**config.mk**
```make
export PLATFORM = asap7
export DESIGN_NAME = param_cam
export DESIGN_NICKNAME = d
export VERILOG_FILES = /design/src/rtl/cam_pkg.sv /design/src/rtl/cam_prio_enc.sv /design/src/rtl/param_cam.sv
export SDC_FILE = /design/constraint.sdc
export NUM_CORES = 2
export LEC_CHECK = 0
export ABC_AREA = 1
export BUFFER_PORTS_ARGS = -buffer_cell BUFx2_ASAP7_75t_R
export CAP_MARGIN = 5
export CORE_MARGIN = 2.5
export CORE_UTILIZATION = 39
export CORNER = BC
export CTS_CLUSTER_SIZE = 30
export DETAILED_ROUTE_END_ITERATION = 10
export PLACE_DENSITY_LB_ADDON = 0.1
export SKIP_LAST_GASP = 1
export SLEW_MARGIN = 20
export SYNTH_ARGS = -nofsm -noshare
export SYNTH_HDL_FRONTEND = slang
export SYNTH_SLANG_ARGS = --single-unit
export TNS_END_PERCENT = 20
```
**constraint.sdc**
```tcl
# times in ps, capacitances in fF
create_clock -name clk_i -period 380 [get_ports clk_i]
set_clock_uncertainty 15 [all_clocks]
set_input_delay 19 -clock clk_i [delete_from_list [all_inputs] [get_ports clk_i]]
set_output_delay 19 -clock clk_i [all_outputs]
set_load 0.5 [all_outputs]
```
**src/rtl/cam_pkg.sv**
```systemverilog
// Shared types, limits and helpers for the parametrised CAM.
// Imported by the priority encoder and the CAM top.
package cam_pkg;

  localparam int unsigned MaxWidth = 64;
  localparam int unsigned MaxDepth = 256;
  localparam int unsigned MaxIdxW  = 8;

  // Index width for a given depth; never below one bit.
  function automatic int unsigned cam_idx_w(input int unsigned depth);
    return (depth > 1) ? $clog2(depth) : 1;
  endfunction

  // Sized for the largest supported depth; narrower CAMs use the low bits of index.
  typedef struct packed {
    logic               valid;
    logic               multi;
    logic [MaxIdxW-1:0] index;
  } cam_search_res_t;

endpackage

```
**src/rtl/cam_prio_enc.sv**
```systemverilog
// Lowest-index priority encoder with any-hit and multi-hit flags.
// Index is 0 when no request bit is set.
module cam_prio_enc
  import cam_pkg::*;
#(
  parameter int unsigned N = 32,
  localparam int unsigned IdxW = cam_idx_w(N)
) (
  input  logic [N-1:0]    req_i,
  output logic [IdxW-1:0] index_o,
  output logic            any_o,
  output logic            multi_o
);

  always_comb begin
    index_o = '0;
    // Scan downward so the lowest set bit is the last assignment.
    for (int i = int'(N) - 1; i >= 0; i--) begin
      if (req_i[i]) begin
        index_o = IdxW'(i);
      end
    end
  end

  assign any_o   = |req_i;
  // Clearing the lowest set bit leaves something only if two or more were set.
  assign multi_o = |(req_i & (req_i - N'(1)));

endmodule

```
**src/rtl/param_cam.sv**
```systemverilog
// Parametrised CAM: per-entry valid bits, ternary search with a two-stage
// pipeline (hit vector, then priority encode) and free-slot tracking.
module param_cam
  import cam_pkg::*;
#(
  parameter int unsigned WIDTH = 32,
  parameter int unsigned DEPTH = 32,
  parameter int unsigned IDX_W = cam_idx_w(DEPTH)
) (
  input  logic             clk_i,
  input  logic             rst_i,
  input  logic             read_enable_i,
  input  logic [IDX_W-1:0] read_index_i,
  input  logic             write_enable_i,
  input  logic [IDX_W-1:0] write_index_i,
  input  logic [WIDTH-1:0] write_data_i,
  input  logic             inval_enable_i,
  input  logic [IDX_W-1:0] inval_index_i,
  input  logic             search_enable_i,
  input  logic [WIDTH-1:0] search_data_i,
  input  logic [WIDTH-1:0] search_mask_i,
  output logic             read_valid_o,
  output logic [WIDTH-1:0] read_value_o,
  output logic             search_valid_o,
  output logic [IDX_W-1:0] search_index_o,
  output logic             search_multi_o,
  output logic             search_done_o,
  output logic             full_o,
  output logic [IDX_W-1:0] free_index_o
);

  logic [DEPTH-1:0]            valid_q, valid_d;
  logic [DEPTH-1:0][WIDTH-1:0] entry_data;
  logic [DEPTH-1:0]            hit;

  logic             read_valid_q, read_valid_d;
  logic [WIDTH-1:0] read_value_q, read_value_d;

  logic [DEPTH-1:0] hit_q, hit_d;
  logic             s1_done_q;
  cam_search_res_t  res_q, res_d;
  logic             s2_done_q;

  logic [IDX_W-1:0] enc_index;
  logic             enc_any;
  logic             enc_multi;
  logic [IDX_W-1:0] free_index;
  logic             free_any;
  logic             free_multi;

  // Storage and compare, one slice per entry. Data is deliberately not reset.
  for (genvar i = 0; i < DEPTH; i++) begin : g_entry
    logic [WIDTH-1:0] data_q;

    always_ff @(posedge clk_i) begin
      if (write_enable_i && (write_index_i == IDX_W'(i))) begin
        data_q <= write_data_i;
      end
    end

    assign entry_data[i] = data_q;
    assign hit[i] = valid_q[i] &&
                    (((data_q ^ search_data_i) & search_mask_i) == '0);
  end

  // Write is applied after invalidate so it wins on an index collision.
  always_comb begin
    valid_d = valid_q;
    if (inval_enable_i) begin
      valid_d[inval_index_i] = 1'b0;
    end
    if (write_enable_i) begin
      valid_d[write_index_i] = 1'b1;
    end
  end

  always_comb begin
    read_valid_d = 1'b0;
    read_value_d = '0;
    if (read_enable_i && valid_q[read_index_i]) begin
      read_valid_d = 1'b1;
      read_value_d = entry_data[read_index_i];
    end
  end

  // An idle stage carries an all-zero hit vector so the encoder outputs idle at 0.
  assign hit_d = search_enable_i ? hit : '0;

  cam_prio_enc #(
    .N (DEPTH)
  ) u_search_enc (
    .req_i   (hit_q),
    .index_o (enc_index),
    .any_o   (enc_any),
    .multi_o (enc_multi)
  );

  always_comb begin
    res_d                   = '0;
    res_d.valid             = enc_any;
    res_d.multi             = enc_multi;
    res_d.index[IDX_W-1:0]  = enc_index;
  end

  cam_prio_enc #(
    .N (DEPTH)
  ) u_free_enc (
    .req_i   (~valid_q),
    .index_o (free_index),
    .any_o   (free_any),
    .multi_o (free_multi)
  );

  always_ff @(posedge clk_i or negedge rst_i) begin
    if (!rst_i) begin
      valid_q      <= '0;
      read_valid_q <= 1'b0;
      read_value_q <= '0;
      hit_q        <= '0;
      s1_done_q    <= 1'b0;
      res_q        <= '0;
      s2_done_q    <= 1'b0;
    end else begin
      valid_q      <= valid_d;
      read_valid_q <= read_valid_d;
      read_value_q <= read_value_d;
      hit_q        <= hit_d;
      s1_done_q    <= search_enable_i;
      res_q        <= res_d;
      s2_done_q    <= s1_done_q;
    end
  end

  assign read_valid_o   = read_valid_q;
  assign read_value_o   = read_value_q;
  assign search_valid_o = res_q.valid;
  assign search_index_o = res_q.index[IDX_W-1:0];
  assign search_multi_o = res_q.multi;
  assign search_done_o  = s2_done_q;
  assign full_o         = ~free_any;
  assign free_index_o   = free_index;

  logic unused_bits;
  assign unused_bits = ^{free_multi, res_q.index};

endmodule

```
==> results.py <==
metrics = {
    "status": {
        "status": "complete, no violations",
    },
    "critical_path": {
        "r2r-end": "read_value_o[7]$_DFF_PN0_",
        "reg2regPathDepth": 14,
        "cp_data_arrival_time_ps": 335,
        "critPathRequiredTime_ps": 346,
        "r2r_slack_ps": 59,
        "cp_max_fo": 5,
        "crit_type": "register to output pin",
        "reg2reg_from": "valid_q[31]$_DFF_PN0_",
        "cp-start-kind": "register",
        "end_kind": "output pin",
    },
    "finish": {
        "diodes": 0,
        "area.growth.synth_to_final_pct": 6.88,
        "layout-drive-gt1-share_pct": 27.9,
        "nets": 10100,
        "stdcell_count": 10600,
        "fillers": 14500,
    },
    "sta": {
        "hold_viol": 0,
        "fmax_mhz": 2710,
        "fin_ws_ps": 11.2,
        "min_period_over_period_pct": 97.1,
        "hold-worst-slack_ps": 9.28,
        "rsz0062_at_grt": "yes",
        "min_period_ps": 369,
        "finalMaxSlewViolations": 0,
        "setup-tns-final_ps": 0,
        "setup_viol": 0,
        "maxSlewHeadroom_pct": 5.02,
        "worst_pin_slew_ps": 304,
    },
    "pwr": {
        "switching_share_pct": 31.6,
        "comb_power_share_pct": 30.4,
        "power.switching_mw": 5.04,
        "p_int_mw": 10.9,
        "seq_power_share_pct": 40.0,
        "max-vdd-ir-drop_v": 0.00532,
        "power_mw": 15.9,
        "p_leak_nw": 690,
        "p_per_area_mw_per_mm2": 14000,
        "pwr-share-clk_pct": 29.5,
    },
    "die": {
        "fp.coreArea_mm2": 0.00272,
        "die_area_mm2": 0.00328,
        "ioPinCount": 164,
        "start_util_pct": 39.2,
        "rows": 193,
        "die_w_um": 57.3,
        "die_h_um": 57.3,
    },
    "place": {
        "dp_hpwl_um": 30200,
        "io_buffers": 163,
        "gp_congestion": 0.635,
        "dp.cells": 10000,
        "dp_slack_ps": 43.3,
    },
    "clock_network": {
        "cts_tree": "built",
        "insertion_delay_ps": 85,
        "cts_sinks": 1130,
        "htree_levels": 3,
        "cts_buffers": 70,
        "clock_path_buffers": 3,
        "clk_pin_slew_ps": 16,
        "cts_root_buf": "BUFx16f",
    },
    "logic_synthesis": {
        "ys_async_sr_fraction_pct": 9.38,
        "yosys_most_used_dff": "DFFHQNx1",
        "yosys_warnings": 1,
        "ys_seq_area_share_pct": 31.7,
        "synth_area_mm2": 0.00107,
        "post_synth_inst_count": 9714,
        "ys_types": 38,
        "synth-seq-cells": 1130,
        "avgSynthCellArea_um2": 0.110,
    },
    "routing": {
        "via_per_inst": 8.85,
        "wl_m3_um": 20100,
        "route.detailed.drc": 0,
        "dr.pass1.iters": 5,
        "detail_route.wl_per_cell_um": 4.09,
        "drt_iter0_drc": 2049,
        "vias": 93600,
        "ant_nets": 0,
        "wirelength_m2_um": 15500,
        "m4_length_um": 6060,
        "wl_um": 43300,
    },
    "global_routing": {
        "grt_pass1_wl_um": 57500,
        "grt_util_all_layers_pct": 15.1,
        "grt_pass1_vias": 76400,
        "grt-ovfl-total": 0,
        "grt_max_degree": 87,
    },
    "run": {
        "cap_viol_max_count": 0,
    },
    "hold_path": {
        "hold_path_class": "input port to async pin",
    },
}
==> worst max-delay path, stage by stage, from the launching register on <==
cell and delay (ps):
DFFASRHQNx1 44, INVx1 25, AOI21x1 15, OAI21x1 12, AOI21x1 9, OAI21x1 12
AOI21x1 10, OAI21x1 12, AOI21x1 10, OAI21x1 11, AOI21x1 10, OAI21x1 12
AOI21x1 10, OAI21x1 13, NAND2x1 11, AOI21x1 15, BUFx2 18
==> cells in the final DEF (no fill, tap or decap), types with 10 or more instances in the layout <==
| cell type | count |
|---|---|
| AND2x2 | 24 |
| AND3x1 | 304 |
| AND4x1 | 101 |
| AO21x1 | 2306 |
| AO32x1 | 35 |
| AOI21x1 | 27 |
| BUFx16f | 10 |
| BUFx2 | 589 |
| BUFx24 | 66 |
| BUFx3 | 245 |
| BUFx4f | 11 |
| BUFx6f | 71 |
| DFFASRHQNx1 | 106 |
| DFFHQNx1 | 1024 |
| INVx1 | 1180 |
| INVx3 | 13 |
| NAND2x1 | 613 |
| NAND2x2 | 31 |
| NOR2x1 | 1078 |
| NOR2x2 | 21 |
| OA21x2 | 1602 |
| OAI21x1 | 138 |
| OR4x1 | 115 |
| OR5x1 | 57 |
| TIEHIx1 | 106 |
| XNOR2x2 | 32 |
| XOR2x2 | 25 |
==> per-stage QoR <==
stage / utilization (%) / instance area [µm²]
2_1_floorplan: - / 1070
3_3_place_gp: 39.3 / 1070
3_5_place_dp: 39.3 / 1070
4_1_cts: 41.9 / 1140
5_1_grt: 41.9 / 1140
6_report: 41.9 / 1140
==> registers in the layout (all words and copies together), names as in the netlist <==
| register | cells |
|---|---|
| search_multi_o | 1 |
| valid_q | 32 |
| hit_q | 32 |
| s1_done_q | 1 |
| g_entry.data_q | 1024 |
| search_valid_o | 1 |
| read_valid_o | 1 |
| search_done_o | 1 |
| search_index_o | 5 |
| read_value_o | 32 |
==> repair_timing <==
action,in CTS,in global routing
gates cloned,0,0
resized for setup,2,0
hold buffers,414,0
endpoints found under the setup margin,1,1
setup buffers,4,0
hold endpoints to repair,939,0
==> metal layers <==
layer / vias to the layer above / share of wire (%) / track usage, %
M1: 32600 / - / -
M2: 53200 / 36 / 33.2
M3: 7099 / 47 / 29.9
M4: 634 / 14 / 6.64
M5: 16 / 3.6 / 3.57
M6: 4 / 0.15 / 0.182
M7: - / 0.044 / 0.0585
==> final cells by class <==
class                   count  area (µm²)  area share (%)
multi-input cells        6548         616            54.0
flip-flops and latches   1130         339            29.7
repair buffers            892        74.2            6.50
inverters                1187        52.2            4.57
clock buffers             111        36.2            3.17
well taps                 581        16.9            1.49
tie cells                 106        4.64           0.406
clock inverters            18        1.87           0.164
==> cell families (layout without fill, tap and decap cells) <==
group,count (synthesis),after routing,synth area share (%)
compound gates,4125,4125,36.6
simple gates,2363,2363,20.0
buf+inv,2035,2208,10.7
flops,1130,1130,31.7
xor+xnor,57,57,0.857
fa+ha+maj,3,3,0.0369
other cells,1,106,0.00410
==> cells in the mapped netlist, types with 101 or more instances <==
master / instances / area [µm²]
NOR2x1: 1078 / 94.3
OA21x2: 1602 / 164
AND4x1: 101 / 10.3
AND3x1: 306 / 26.8
DFFASRHQNx1: 106 / 40.2
AO21x1: 2306 / 202
OR4x1: 115 / 11.7
NAND2x1: 643 / 56.2
OAI21x1: 138 / 16.1
DFFHQNx1: 1024 / 299
INVx1: 1185 / 51.8
BUFx2: 831 / 60.6
==> worst max-delay path by stage <==
stage	startpoint	endpoint	slack, ps	cells past startpoint
2_1_floorplan	hit_q[10]$_DFF_PN0_	search_multi_o$_DFF_PN0_	125	10
3_3_place_gp	read_index_i[1]	read_value_o[8]$_DFF_PN0_	45	12
3_5_place_dp	read_index_i[0]	read_value_o[8]$_DFF_PN0_	43	11
4_1_cts	valid_q[29]$_DFF_PN0_	free_index_o[0]	-5	17
5_1_grt	valid_q[29]$_DFF_PN0_	free_index_o[0]	-5	17
6_report	valid_q[26]$_DFF_PN0_	free_index_o[0]	11	16
==> power groups by stage <==
| stage | sequential [mW] | combinational, mW | clock [mW] |
|---|---|---|---|
| 3_5_place_dp | 6.51 | 4.58 | 0 |
| 4_1_cts | 6.38 | 4.77 | 4.70 |
| 2_1_floorplan | 6.42 | 3.85 | 0 |
| 6_report | 6.38 | 4.85 | 4.70 |
| 5_1_grt | 6.42 | 4.99 | 4.82 |
| 3_3_place_gp | 6.50 | 4.57 | 0 |
No activity file was read; power rests on OpenSTA's default activity.
